[src/rtl/cpu_defs.sv]
// Shared CPU definitions: bus widths, instruction-register field positions, fetch FSM encoding.
// Pure declarations; no timing or backpressure.
package cpu_defs;

  localparam int ADDR_W       = 12;
  localparam int DATA_W       = 16;
  localparam int MAX_WAIT_DEF = 15;

  localparam int IR_I_BIT    = 15;
  localparam int IR_OPC_HI   = 14;
  localparam int IR_OPC_LO   = 12;
  localparam int IR_AFLD_HI  = 11;
  localparam int IR_AFLD_LO  = 0;

  localparam logic [1:0] FS_IDLE  = 2'd0;
  localparam logic [1:0] FS_READ  = 2'd1;
  localparam logic [1:0] FS_DRAIN = 2'd2;
  localparam logic [1:0] FS_HOLD  = 2'd3;

  typedef enum logic [1:0] {
    S_IDLE  = FS_IDLE,
    S_READ  = FS_READ,
    S_DRAIN = FS_DRAIN,
    S_HOLD  = FS_HOLD
  } fetch_state_e;

endpackage

[src/rtl/fetch_watchdog.sv]
// Counts cycles a memory read has been outstanding; timeout_o flags the last permitted cycle.
// Combinational timeout from registered count; clr_i has priority over en_i.
module fetch_watchdog #(
  parameter int MAX_WAIT = 15
) (
  input  logic clk,
  input  logic REST_N,
  input  logic clr_i,
  input  logic en_i,
  output logic timeout_o
);

  localparam int CNT_W = $clog2(MAX_WAIT + 1);

  logic [CNT_W-1:0] cnt_q, cnt_d;

  // cnt_q equals cycles already waited, so MAX_WAIT-1 marks the MAX_WAIT-th waiting cycle.
  assign timeout_o = en_i && (cnt_q == CNT_W'(MAX_WAIT - 1));

  always_comb begin
    cnt_d = cnt_q;
    if (clr_i) begin
      cnt_d = '0;
    end else if (en_i && !timeout_o) begin
      cnt_d = cnt_q + CNT_W'(1);
    end
  end

  always_ff @(posedge clk or negedge REST_N) begin
    if (!REST_N) begin
      cnt_q <= '0;
    end else begin
      cnt_q <= cnt_d;
    end
  end

endmodule

[src/rtl/instr_fetch.sv]
// Fetch stage: PC address -> shared-bus read -> IR with valid/taken handshake, PC_EN pulse on capture.
// MEM_RD one cycle after FETCH_REQ; IR_VALID/PC_EN the cycle after MEM_ACK; stalls on MEM_BUSY/IR_VALID.
module instr_fetch
  import cpu_defs::*;
#(
  parameter int ADDR_W   = cpu_defs::ADDR_W,
  parameter int DATA_W   = cpu_defs::DATA_W,
  parameter int MAX_WAIT = cpu_defs::MAX_WAIT_DEF
) (
  input  logic              clk,
  input  logic              REST_N,
  input  logic [ADDR_W-1:0] PC_ADDR,
  output logic              PC_EN,
  input  logic              FETCH_REQ,
  input  logic              FLUSH,
  input  logic              MEM_BUSY,
  output logic              MEM_RD,
  output logic [ADDR_W-1:0] MEM_ADDR,
  input  logic              MEM_ACK,
  input  logic [DATA_W-1:0] MEM_RDATA,
  output logic [DATA_W-1:0] IR_OUT,
  output logic              IR_I,
  output logic [2:0]        IR_OPC,
  output logic [11:0]       IR_AFLD,
  output logic              IR_VALID,
  input  logic              IR_TAKEN,
  output logic              BUS_ERR
);

  fetch_state_e      state_q, state_d;
  logic              mem_rd_q, mem_rd_d;
  logic [ADDR_W-1:0] mem_addr_q, mem_addr_d;
  logic [DATA_W-1:0] ir_q, ir_d;
  logic              ir_vld_q, ir_vld_d;
  logic              pc_en_q, pc_en_d;
  logic              bus_err_q, bus_err_d;
  logic              wd_clr, wd_en, wd_timeout;

  assign wd_en = (state_q == S_READ) || (state_q == S_DRAIN);

  fetch_watchdog #(
    .MAX_WAIT (MAX_WAIT)
  ) u_watchdog (
    .clk       (clk),
    .REST_N    (REST_N),
    .clr_i     (wd_clr),
    .en_i      (wd_en),
    .timeout_o (wd_timeout)
  );

  always_comb begin
    state_d    = state_q;
    mem_rd_d   = mem_rd_q;
    mem_addr_d = mem_addr_q;
    ir_d       = ir_q;
    ir_vld_d   = ir_vld_q;
    pc_en_d    = 1'b0;
    bus_err_d  = bus_err_q;
    wd_clr     = 1'b0;
    case (state_q)
      S_IDLE: begin
        if (FETCH_REQ && !MEM_BUSY && !FLUSH && !bus_err_q) begin
          mem_addr_d = PC_ADDR;
          mem_rd_d   = 1'b1;
          state_d    = S_READ;
        end
      end
      S_READ: begin
        // An ACK in the final permitted cycle still counts as in time.
        if (MEM_ACK) begin
          mem_rd_d = 1'b0;
          if (!FLUSH) begin
            ir_d     = MEM_RDATA;
            ir_vld_d = 1'b1;
            pc_en_d  = 1'b1;
            state_d  = S_HOLD;
          end else begin
            state_d = S_IDLE;
          end
        end else if (wd_timeout) begin
          bus_err_d = 1'b1;
          mem_rd_d  = 1'b0;
          state_d   = S_IDLE;
        end else if (FLUSH) begin
          state_d = S_DRAIN;
        end
      end
      S_DRAIN: begin
        if (MEM_ACK) begin
          mem_rd_d = 1'b0;
          state_d  = S_IDLE;
        end else if (wd_timeout) begin
          bus_err_d = 1'b1;
          mem_rd_d  = 1'b0;
          state_d   = S_IDLE;
        end
      end
      S_HOLD: begin
        if (FLUSH || IR_TAKEN) begin
          ir_vld_d = 1'b0;
          state_d  = S_IDLE;
        end
      end
      default: state_d = S_IDLE;
    endcase
    wd_clr = (state_d != state_q) && ((state_d == S_READ) || (state_d == S_DRAIN));
  end

  always_ff @(posedge clk or negedge REST_N) begin
    if (!REST_N) begin
      state_q    <= S_IDLE;
      mem_rd_q   <= 1'b0;
      mem_addr_q <= '0;
      ir_q       <= '0;
      ir_vld_q   <= 1'b0;
      pc_en_q    <= 1'b0;
      bus_err_q  <= 1'b0;
    end else begin
      state_q    <= state_d;
      mem_rd_q   <= mem_rd_d;
      mem_addr_q <= mem_addr_d;
      ir_q       <= ir_d;
      ir_vld_q   <= ir_vld_d;
      pc_en_q    <= pc_en_d;
      bus_err_q  <= bus_err_d;
    end
  end

  // A branch load in the capture cycle must win over the increment.
  assign PC_EN    = pc_en_q & ~FLUSH;
  assign MEM_RD   = mem_rd_q;
  assign MEM_ADDR = mem_addr_q;
  assign IR_OUT   = ir_q;
  assign IR_VALID = ir_vld_q;
  assign BUS_ERR  = bus_err_q;
  assign IR_I     = ir_q[IR_I_BIT];
  assign IR_OPC   = ir_q[IR_OPC_HI:IR_OPC_LO];
  assign IR_AFLD  = ir_q[IR_AFLD_HI:IR_AFLD_LO];

endmodule
[config.mk]
export PLATFORM = asap7
export DESIGN_NAME = instr_fetch
export DESIGN_NICKNAME = d
export VERILOG_FILES = /design/src/rtl/cpu_defs.sv /design/src/rtl/fetch_watchdog.sv /design/src/rtl/instr_fetch.sv
export SDC_FILE = /design/constraint.sdc
export NUM_CORES = 1
export LEC_CHECK = 0
export ABC_AREA = 0
export BUFFER_PORTS_ARGS = -buffer_cell BUFx2_ASAP7_75t_R
export CAP_MARGIN = 10
export CORE_ASPECT_RATIO = 0.75
export CORE_MARGIN = 2
export CORE_UTILIZATION = 53
export CORNER = WC
export DETAILED_ROUTE_END_ITERATION = 7
export PLACE_DENSITY = 0.95
export SKIP_LAST_GASP = 1
export SLEW_MARGIN = 20
export SYNTH_ARGS = -nofsm -noshare
export SYNTH_HDL_FRONTEND = slang
export SYNTH_SLANG_ARGS = --single-unit
[constraint.sdc]
# times in ps, capacitances in fF
create_clock -name clk -period 574 [get_ports clk]
set_clock_uncertainty 5 [all_clocks]
set_input_delay 57.4 -clock clk [delete_from_list [all_inputs] [get_ports clk]]
set_output_delay 57.4 -clock clk [all_outputs]
set_load 1 [all_outputs]
==> impl_metrics.toml, run 1 <==
[run_status]
outcome = "completed"

[cts]
clock_latency_ps = 82
cts_tree = "done"
post_cts_resized = 0
clkTransAtPathRegs_ps = 62
numCtsBuffers = 5
cts_hold_buf = 27
postCtsSetupRepairBufs = 0
clock_path_buffers = 2
clock_sinks = 38
clock-root-buffer = "BUFx2"
h-tree-depth = 2

[power_and_ir_drop]
p_int_uw = 73.8
combinationalPowerShare_pct = 22.7
power_switching_uw = 36.9
p_leak_nw = 389
ir_drop_uv = 1430
power.density_nw_per_um2 = 3020
swShare_pct = 33.2
p_clk_share_pct = 27.6
power_frac_seq_pct = 49.8

[critical_path]
crit_path_end_kind = "register"
worst_path_largest_cell_delay_ps = 143
worstPathBufferInverterCount = 0
path_class = "register to register"
critPathTopFamily = "flip-flops"
cp.required_ps = 626
start_kind = "register"
worstPathArrival_ps = 474
path_cells = "XNOR2x2, AO31x2, OA21x2, AND5x1, AO21x2"
cp_slowest_cell = "DFFASRHQNx1"
crit_path_max_fanout = 8

[floorplanning]
dieHeight_um = 10.2
die_w_um = 12.3
initial_core_util_pct = 55.8
row_count = 22
die_area_sq_um = 125
io_pins = 83
coreArea_sq_um = 48.8

[timing]
rsz0062_at_grt = "no"
worst_pin_slew_ps = 167
timing.fmax_ghz = 2.37
max-slew-margin-rel_pct = 47.8
fin_crit_sh_pct = 73.6
slew_violations = 0
fin_tns_setup_ps = 0
finalHoldViolCount = 0
setup_viol_count_final = 0
layout_min_cycle_time_ps = 423

[route]
drt-wirelength-per-cell_um = 1.82
remaining_drc_errors = 0
drt-total-wl_um = 679
vias_per_cell = 5.70
drt_pass1_iterations = 4
vias = 2133
drt_iter0_markers = 78
ant_nets = 0

[hold_path]
hold_path.class = "input pin to asynchronous set/reset pin"

[placement]
place_congestion = 0.520
portBuffers = 82
placedCellCount = 338
dp_hpwl_um = 482

[run]
cap_viol_max_count = 0

[final_layout]
drive_gt1_share_pct = 43.0
area_growth_pct = 35.4
layout.cells.non_filler = 374
antenna_cells = 0
nets = 364

[synth]
ys_seq_area_share_pct = 52.9
synthAdderAreaFrac_pct = 0
yosys-top-cells-area = "DFFASRHQNx1 53%, AO21x1 12%, NOR2x1 7.1%, INVx1 6.1%, BUFx2 5.1%"
ys_types = 27
synth_ff_type = "DFFASRHQNx1"
syn_avg_cell_area_sq_um = 0.137
netlist_instances = 199
synthSimpleGateAreaFrac_pct = 15.4
synth-compound-area-share_pct = 15.7
syn-cell-area_sq_um = 27.2
synth-xor-area-share_pct = 1.82
synth_top_area_share_pct = 52.9
ys_warn_count = 1
synthArstFlopShare_pct = 100
ys_top_cells_by_count = "38 x DFFASRHQNx1, 38 x INVx1, 37 x AO21x1, 22 x NOR2x1, 19 x BUFx2"
ys_ff_latch = 38
synth_comb_area_leader = "compound AO/OA/AOI/OAI gates"
synth_top_area_cell = "DFFASRHQNx1"

[global_routing]
grt_util_m3_pct = 13.9
grt_use_m4_pct = 2.41
grtUsagem2_pct = 12.4
busiest_layer = "M3"
grt_overflow = 0
track_usage_pct = 6.60
grt_pass1_wl_um = 1060
grt_pass1_vias = 2062
grt_max_degree = 39
[through the flow]
step                setup slack [ps]  hold WS, ps  power (mW)  instance area [sq um]  util (%)
CTS                              152         12.1       0.111                   36.7      75.4
global placement                 168         75.1      0.0787                   34.2      70.1
floorplan                        185         24.2      0.0700                   28.8         -
global route                     145         7.26       0.115                   36.8      75.5
finish                           151         9.66       0.111                   36.8      75.5
detailed placement               160         76.6      0.0791                   34.2      70.1
[cell usage in the layout (no fill, tap or decap)]
cell           n
BUFx3          2
XNOR2x1        1
INVx1         38
INVx5          1
OR2x2          3
OR5x1          1
AO22x1         2
TIEHIx1       38
BUFx2        115
INVx3          2
NOR2x1        22
AO21x1        37
XNOR2x2        1
AND3x1         3
DFFASRHQNx1   38
OA21x2         2
OR4x1          1
INVx2          1
OR3x1          2
AND5x1         1
NAND2x1        2
XOR2x2         1
AND2x2        12
AO21x2         1
AO31x2         1
AO32x1         1
OAI21x1        1
[routing by layer]
| layer | wire length (um) | part of all wire, % | vias to the layer above |
|---|---|---|---|
| M7 | 0 | 0 | - |
| M1 | - | - | 813 |
| M5 | 71 | 10 | 0 |
| M4 | 80 | 12 | 55 |
| M2 | 201 | 30 | 1092 |
| M3 | 326 | 48 | 173 |
| M6 | 0 | 0 | 0 |
[flip-flops by register name, summed over array words and instances, names as in the netlist]
name	count
BUS_ERR	1
IR_OUT	16
IR_VALID	1
MEM_ADDR	12
MEM_RD	1
pc_en_q	1
state_q	2
u_watchdog.cnt_q	4
[power groups by stage]
stage,logic (mW),clock network (mW),registers [mW]
after floorplan,0.0139,0,0.0561
after global placement,0.0220,0,0.0567
after detailed placement,0.0223,0,0.0568
after CTS,0.0248,0.0307,0.0553
after global routing,0.0266,0.0329,0.0557
final,0.0252,0.0306,0.0553
[worst paths after layout]
kind	from	to	slack [ps]	cells after the start
setup / recovery	state_q[1]$_DFF_PN0_	u_watchdog.cnt_q[1]$_DFFE_PN0P_	151	5
setup reg to reg	state_q[1]$_DFF_PN0_	u_watchdog.cnt_q[1]$_DFFE_PN0P_	151	5
max in group asynchronous	REST_N	IR_OUT[7]$_DFFE_PN0P_	502	2
min in group clk	PC_ADDR[11]	MEM_ADDR[11]$_DFFE_PN0P_	15	3
hold reg to reg	BUS_ERR$_DFFE_PN0P_	BUS_ERR$_DFFE_PN0P_	74	1
hold / removal	REST_N	MEM_ADDR[7]$_DFFE_PN0P_	10	2
[kinds of logic after synthesis]
kind of cell	after synthesis
AO/OA/AOI/OAI	45
XOR/XNOR	3
buffers and inverters	65
flip-flops	38
other	1
AND/OR/NAND/NOR	47
[layout make-up]
| class | instances | area [sq um] |
|---|---|---|
| clock buffer | 5 | 0.365 |
| clock inverter | 3 | 0.248 |
| fill | 230 | 11.9 |
| inverter | 39 | 1.72 |
| multi-input combinational | 95 | 8.95 |
| sequential | 38 | 14.4 |
| tap | 44 | 1.28 |
| tie | 38 | 1.66 |
| timing repair buffer | 112 | 8.19 |
Power figures use the tool's default switching activity.
==> inputs of run 2 (changes only) <==
--- a/config.mk
+++ b/config.mk
@@ -10,10 +10,10 @@
 export CAP_MARGIN = 10
 export CORE_ASPECT_RATIO = 0.75
 export CORE_MARGIN = 2
-export CORE_UTILIZATION = 53
+export CORE_UTILIZATION = 45
 export CORNER = WC
 export DETAILED_ROUTE_END_ITERATION = 7
-export PLACE_DENSITY = 0.95
+export PLACE_DENSITY = 0.89
 export SKIP_LAST_GASP = 1
 export SLEW_MARGIN = 20
 export SYNTH_ARGS = -nofsm -noshare
==> constraint.sdc (replaced) <==
# times in ps, capacitances in fF
create_clock -name clk -period 365 [get_ports clk]
set_clock_uncertainty 5 [all_clocks]
set_input_delay 36.5 -clock clk [delete_from_list [all_inputs] [get_ports clk]]
set_output_delay 36.5 -clock clk [all_outputs]
set_load 1 [all_outputs]
==> run 2 against run 1 <==
Net effect: combinational power increased by 77%; highest routed layer unchanged; maximum frequency increased by 15%; count of clock-buffer cells in the layout increased by 1; critical path depth unchanged; the run now ends with setup timing unresolved; flip-flop and latch count unchanged; power increased by 63%; via count increased by 11%.
==> impl_metrics.toml, run 2 (synthesized netlist as in run 1, its figures left out) <==
[placement]
dp_slack_ps = -11.3
place_congestion = 0.539
dp_hpwl_um = 509
postPlaceCellArea_sq_um = 35.1
placedCellCount = 352
portBuffers = 82

[final_layout]
area_growth_pct = 48.2
layout.cells.non_filler = 419
antenna_cells = 0
drive_gt1_share_pct = 49.9
fillers = 276
nets = 406
layout_commonest_cell = "BUFx2"
postLayoutCellArea_sq_um = 40.3
largest_register_ffs = 16
mostFrequentLayoutCells = "154 x BUFx2, 38 x DFFASRHQNx1, 38 x TIEHIx1, 38 x INVx1, 37 x AO21x1"

[critical_path]
cp_common_cell = "NAND2x1"
path_cells = "NAND2x1, OR5x2, AO21x1, NAND2x1, AND3x1"
cp_slowest_cell = "DFFASRHQNx1"
cp.required_ps = 412
worst_path_largest_cell_delay_ps = 111
ff2ff_path_depth = 5
reg2reg_to = "u_watchdog.cnt_q[2]$_DFFE_PN0P_"
worstPathArrival_ps = 416
crit_path_max_fanout = 8
timing.reg2reg.setup_slack_ps = -4
worstReg2RegStart = "state_q[0]$_DFF_PN0_"
path_class = "register to register"
start_kind = "register"
crit_path_end_kind = "register"

[floorplanning]
row_count = 24
initial_core_util_pct = 47.1
io_pins = 83
dieHeight_um = 10.7
coreArea_sq_um = 57.7
die_w_um = 13.0
die_area_sq_um = 139

[power_and_ir_drop]
p_leak_nw = 459
ir_drop_uv = 1540
power.density_nw_per_um2 = 4500

[route]
drt_iter0_markers = 33
drt_pass1_iterations = 2
drt-total-wl_um = 746
vias = 2377
remaining_drc_errors = 0
drt-wirelength-per-cell_um = 1.78
vias_per_cell = 5.67
ant_nets = 0

[timing]
worst_pin_slew_ps = 177
setup_viol_count_final = 2
layout_min_cycle_time_ps = 369
timing.fmax_ghz = 2.71
finalHoldViolCount = 0
slew_violations = 0
fin_crit_sh_pct = 101
max-slew-margin-rel_pct = 44.7
final.setup.worst_slack_ps = -3.92
rsz0062_at_grt = "yes"

[run]
cap_viol_max_count = 0

[global_routing]
grt_use_m4_pct = 3.45
grt_max_degree = 39
busiest_layer = "M2"
grtUsagem2_pct = 11.7
grt_pass1_vias = 2054
grt_pass1_wl_um = 1040
grt_overflow = 0
track_usage_pct = 5.84
grt_util_m3_pct = 11.1

[cts]
h-tree-depth = 2
clock_latency_ps = 79
clock_sinks = 38
clock_path_buffers = 2
clkTransAtPathRegs_ps = 51
cts_tree = "done"
clock-root-buffer = "BUFx2"
numCtsBuffers = 5

[run_status]
violations = "setup timing"
outcome = "finished with violations"

[hold_path]
hold_end = "BUS_ERR$_DFFE_PN0P_"
hp-start = "MEM_ACK"
hold_path.class = "input pin to register"
whs_path_depth = 3
==> run 2: worst max path at each step <==
stage / start / endpoint / slack [ps]
finish: state_q[0]$_DFF_PN0_ / u_watchdog.cnt_q[2]$_DFFE_PN0P_ / -4
global route: state_q[0]$_DFF_PN0_ / u_watchdog.cnt_q[2]$_DFFE_PN0P_ / -13
CTS: state_q[0]$_DFF_PN0_ / u_watchdog.cnt_q[2]$_DFFE_PN0P_ / -4
detailed placement: state_q[1]$_DFF_PN0_ / u_watchdog.cnt_q[1]$_DFFE_PN0P_ / -11
global placement: state_q[1]$_DFF_PN0_ / u_watchdog.cnt_q[1]$_DFFE_PN0P_ / -0.5
floorplan: state_q[1]$_DFF_PN0_ / u_watchdog.cnt_q[1]$_DFFE_PN0P_ / -21
==> run 2: worst max-delay path, delay by kind of cell (launching register included) <==
family / cells / cell delay [ps]
and+or+nand+nor: 4 / 182
AOI/OAI and AO/OA: 1 / 45
DFF: 1 / 111
==> run 2: layout make-up <==
cell class	instances	area, sq um	area share (%)
clock buffer	6	0.539	1.34
clock inverter	1	0.0729	0.181
tap	48	1.40	3.47
inverter	39	1.74	4.30
timing repair buffer	154	11.5	28.6
tie	38	1.66	4.12
sequential	38	14.4	35.7
multi-input combinational	95	8.98	22.3
==> run 2: per-stage QoR <==
| stage | utilization, % | TNS [ps] | power [mW] | hold WS, ps |
|---|---|---|---|---|
| 2_1_floorplan | - | -21.5 | 0.110 | 3.25 |
| 3_3_place_gp | 60.7 | -0.478 | 0.125 | 67.5 |
| 3_5_place_dp | 60.7 | -65.0 | 0.125 | 68.1 |
| 4_1_cts | 66.5 | -8.08 | 0.179 | 0.0707 |
| 5_1_grt | 69.8 | -110 | 0.187 | 1.77 |
| 6_report | 69.8 | -6.75 | 0.181 | 3.63 |
==> run 2: what timing repair did <==
item	in CTS	in global routing
pin swaps	5	2
endpoints found under the hold margin	49	42
setup endpoints to repair	15	32
resized for setup	3	8
gates cloned	0	2
hold buffers	36	21
setup buffers	1	0
==> run 2: per-layer routing <==
metal	vias to the layer above	wire length, um
M6	0	0
M7	-	0
M3	189	343
M2	1238	246
M1	896	-
M4	54	94
M5	0	62
==> run 2: report_power, final <==
part | switching (mW) | internal (mW)
Clock | 0.0307 | 0.0191
Combinational | 0.0193 | 0.0250
Sequential | 0.00630 | 0.0805
Total | 0.0563 | 0.125
==> inputs of run 3 (changes only) <==
--- a/config.mk
+++ b/config.mk
@@ -5,15 +5,15 @@
 export SDC_FILE = /design/constraint.sdc
 export NUM_CORES = 1
 export LEC_CHECK = 0
-export ABC_AREA = 0
+export ABC_AREA = 1
 export BUFFER_PORTS_ARGS = -buffer_cell BUFx2_ASAP7_75t_R
 export CAP_MARGIN = 10
 export CORE_ASPECT_RATIO = 0.75
 export CORE_MARGIN = 2
-export CORE_UTILIZATION = 45
+export CORE_UTILIZATION = 42
 export CORNER = WC
 export DETAILED_ROUTE_END_ITERATION = 7
-export PLACE_DENSITY = 0.89
+export PLACE_DENSITY = 0.85
 export SKIP_LAST_GASP = 1
 export SLEW_MARGIN = 20
 export SYNTH_ARGS = -nofsm -noshare
==> run 3 against run 2 <==
Net effect: the run now ends clean; register-to-register slack improved by 4 ps; critical path depth unchanged; power rose to 2.8 times the previous value; die area is 7.6% higher; wire length down 6.2%; cell count rose by 2.1%; critical path type unchanged; flip-flop and latch count unchanged; non-clock buffer count decreased by 5; synthesized cell count grew 4.5%; global-route usage decreased by 0.20 points.
==> impl_metrics.toml, run 3 <==
[power_and_ir_drop]
total_power_uw = 517
p_int_uw = 319
power.density_nw_per_um2 = 12600
power_switching_uw = 198
p_clk_share_pct = 9.3
combinationalPowerShare_pct = 54.4
p_leak_nw = 395
swShare_pct = 38.2
ir_drop_uv = 3740
power_frac_seq_pct = 36.3

[timing]
fin_crit_sh_pct = 99.9
finalHoldViolCount = 0
max-slew-margin-rel_pct = 64.7
fin_tns_setup_ps = 0
setup_viol_count_final = 0
worst_pin_slew_ps = 113
rsz0062_at_grt = "yes"
timing.fmax_ghz = 2.74
layout_min_cycle_time_ps = 365
slew_violations = 0

[floorplanning]
initial_core_util_pct = 44.7
io_pins = 83
dieHeight_um = 11.1
die_w_um = 13.5
row_count = 25
die_area_sq_um = 150
coreArea_sq_um = 63.4

[placement]
placedCellCount = 367
postPlaceCellArea_sq_um = 36.5
place_congestion = 0.547
dp_hpwl_um = 536
portBuffers = 82

[final_layout]
antenna_cells = 0
drive_gt1_share_pct = 43.4
fillers = 332
final_util_pct = 64.9
layout_commonest_cell = "BUFx2"
nets = 412
multi_input_area_sq_um = 9.97
mostFrequentLayoutCells = "147 x BUFx2, 41 x INVx1, 38 x DFFASRHQNx1, 38 x TIEHIx1, 31 x AO21x1"
postLayoutCellArea_sq_um = 41.2
area_growth_pct = 45.2
layout.cells.non_filler = 428
largest_register_ffs = 16
register_area_sq_um = 14.4

[global_routing]
track_usage_pct = 5.64
grt_pass1_vias = 2307
grt_max_degree = 25
grt_pass1_wl_um = 1110
grt_overflow = 0

[cts]
clock_sinks = 38
cts_tree = "done"
numCtsBuffers = 5
clock-root-buffer = "BUFx2"
clkTransAtPathRegs_ps = 58
h-tree-depth = 2
clock_path_buffers = 2
clock_latency_ps = 80

[critical_path]
reg2reg_to = "MEM_RD$_DFFE_PN0P_"
worstReg2RegStart = "state_q[1]$_DFF_PN0_"
crit_path_max_fanout = 6
path_cells = "XNOR2x1, AOI21x1, BUFx3, AOI22x1, OAI21x1"
worstPathBufferInverterCount = 1
worst_path_largest_cell_delay_ps = 133
worstPathArrival_ps = 411
start_kind = "register"
ff2ff_path_depth = 5
cp_slowest_cell = "DFFASRHQNx1"
path_class = "register to register"
cp.required_ps = 411
crit_path_end_kind = "register"
critPathTopFamily = "flip-flops"
timing.reg2reg.setup_slack_ps = 0.5

[synth]
ys_seq_area_share_pct = 50.8
ys_ff_latch = 38
yosys-top-cells-area = "DFFASRHQNx1 51%, AO21x1 9.6%, NOR2x1 8.6%, INVx1 6.3%, BUFx2 4.9%"
ys_types = 26
synth_top_area_cell = "DFFASRHQNx1"
synth.most_common_cell = "INVx1"
netlist_instances = 208
syn_avg_cell_area_sq_um = 0.136
synth_ff_type = "DFFASRHQNx1"
synth_top_area_share_pct = 50.8
synthArstFlopShare_pct = 100
ys_warn_count = 1
ys_top_cells_by_count = "41 x INVx1, 38 x DFFASRHQNx1, 31 x AO21x1, 28 x NOR2x1, 19 x BUFx2"
syn-cell-area_sq_um = 28.3

[route]
drt-wirelength-per-cell_um = 1.64
drt_pass1_iterations = 2
remaining_drc_errors = 0
vias_per_cell = 5.44
drt-total-wl_um = 700
vias = 2327
drt_iter0_markers = 65
ant_nets = 0

[run_status]
outcome = "completed"

[hold_path]
hp-start = "IR_TAKEN"
whs_path_depth = 4
hold_end = "state_q[1]$_DFF_PN0_"
hold_path.class = "input pin to register"

[run]
cap_viol_max_count = 0
run 3: worst max path at each step:
stage / endpoint / slack, ps / cells past startpoint / from
global placement: IR_OUT[1]$_DFFE_PN0P_ / -1 / 5 / state_q[1]$_DFF_PN0_
finish: MEM_RD$_DFFE_PN0P_ / 0.5 / 5 / state_q[1]$_DFF_PN0_
CTS: u_watchdog.cnt_q[1]$_DFFE_PN0P_ / -0.8 / 5 / state_q[1]$_DFF_PN0_
global route: MEM_RD$_DFFE_PN0P_ / -12 / 5 / state_q[1]$_DFF_PN0_
floorplan: u_watchdog.cnt_q[2]$_DFFE_PN0P_ / -4 / 8 / state_q[0]$_DFF_PN0_
detailed placement: IR_OUT[7]$_DFFE_PN0P_ / -4 / 5 / state_q[1]$_DFF_PN0_
run 3: cell families after synthesis:
| kind of cell | count (synthesis) | share of synthesized area (%) |
|---|---|---|
| AND/OR/NAND/NOR | 56 | 18.4 |
| flip-flops | 38 | 50.8 |
| XOR/XNOR | 1 | 0.617 |
| other | 1 | 0.154 |
| buffers and inverters | 66 | 13.9 |
| AO/OA/AOI/OAI | 46 | 16.1 |
run 3: final cells by class:
class / count / share of cell area [%]
Clock buffer: 5 / 0.886
Timing Repair Buffer: 149 / 27.2
Sequential cell: 38 / 35.0
Tie cell: 38 / 4.04
Multi-Input combinational cell: 103 / 24.2
Inverter: 42 / 4.50
Tap cell: 50 / 3.54
Clock inverter: 3 / 0.602
run 3: stage by stage:
step | worst slack [ps] | hold slack, ps
2_1_floorplan | -3.62 | 3.25
3_3_place_gp | -1.09 | 49.8
4_1_cts | -0.812 | 9.54
3_5_place_dp | -4.46 | 50.2
6_report | 0.476 | 12.9
5_1_grt | -11.8 | 6.13
run 3: repair_timing:
| item | 4_1_cts | 5_1_grt |
|---|---|---|
| pin swaps | 0 | 2 |
| setup buffers | 4 | 1 |
| hold endpoints to repair | 44 | 0 |
| hold buffers | 48 | 0 |
| endpoints found under the setup margin | 25 | 9 |
| gates resized for setup | 1 | 1 |
run 3: tightest hold or removal path, cell delays in order:
cell and delay, ps:
BUFx2 20, NOR2x1 13, AO21x1 33, AO21x1 28
run 3: layer usage:
| layer | global-route usage, % | up-vias | wire (um) |
|---|---|---|---|
| M1 | - | 921 | - |
| M2 | 11.1 | 1215 | 254 |
| M3 | 10.9 | 133 | 316 |
| M4 | 2.17 | 56 | 55 |
| M5 | 3.57 | 2 | 74 |
| M6 | 0 | 0 | 0 |
| M7 | 0 | - | 0 |
run 3: power by group through the flow:
stage          combinational, mW  clock, mW  sequential, mW
5_1_grt                    0.299     0.0522           0.190
4_1_cts                    0.283     0.0496           0.187
2_1_floorplan              0.187          0           0.190
3_5_place_dp               0.265          0           0.193
3_3_place_gp               0.262          0           0.192
6_report                   0.281     0.0480           0.187
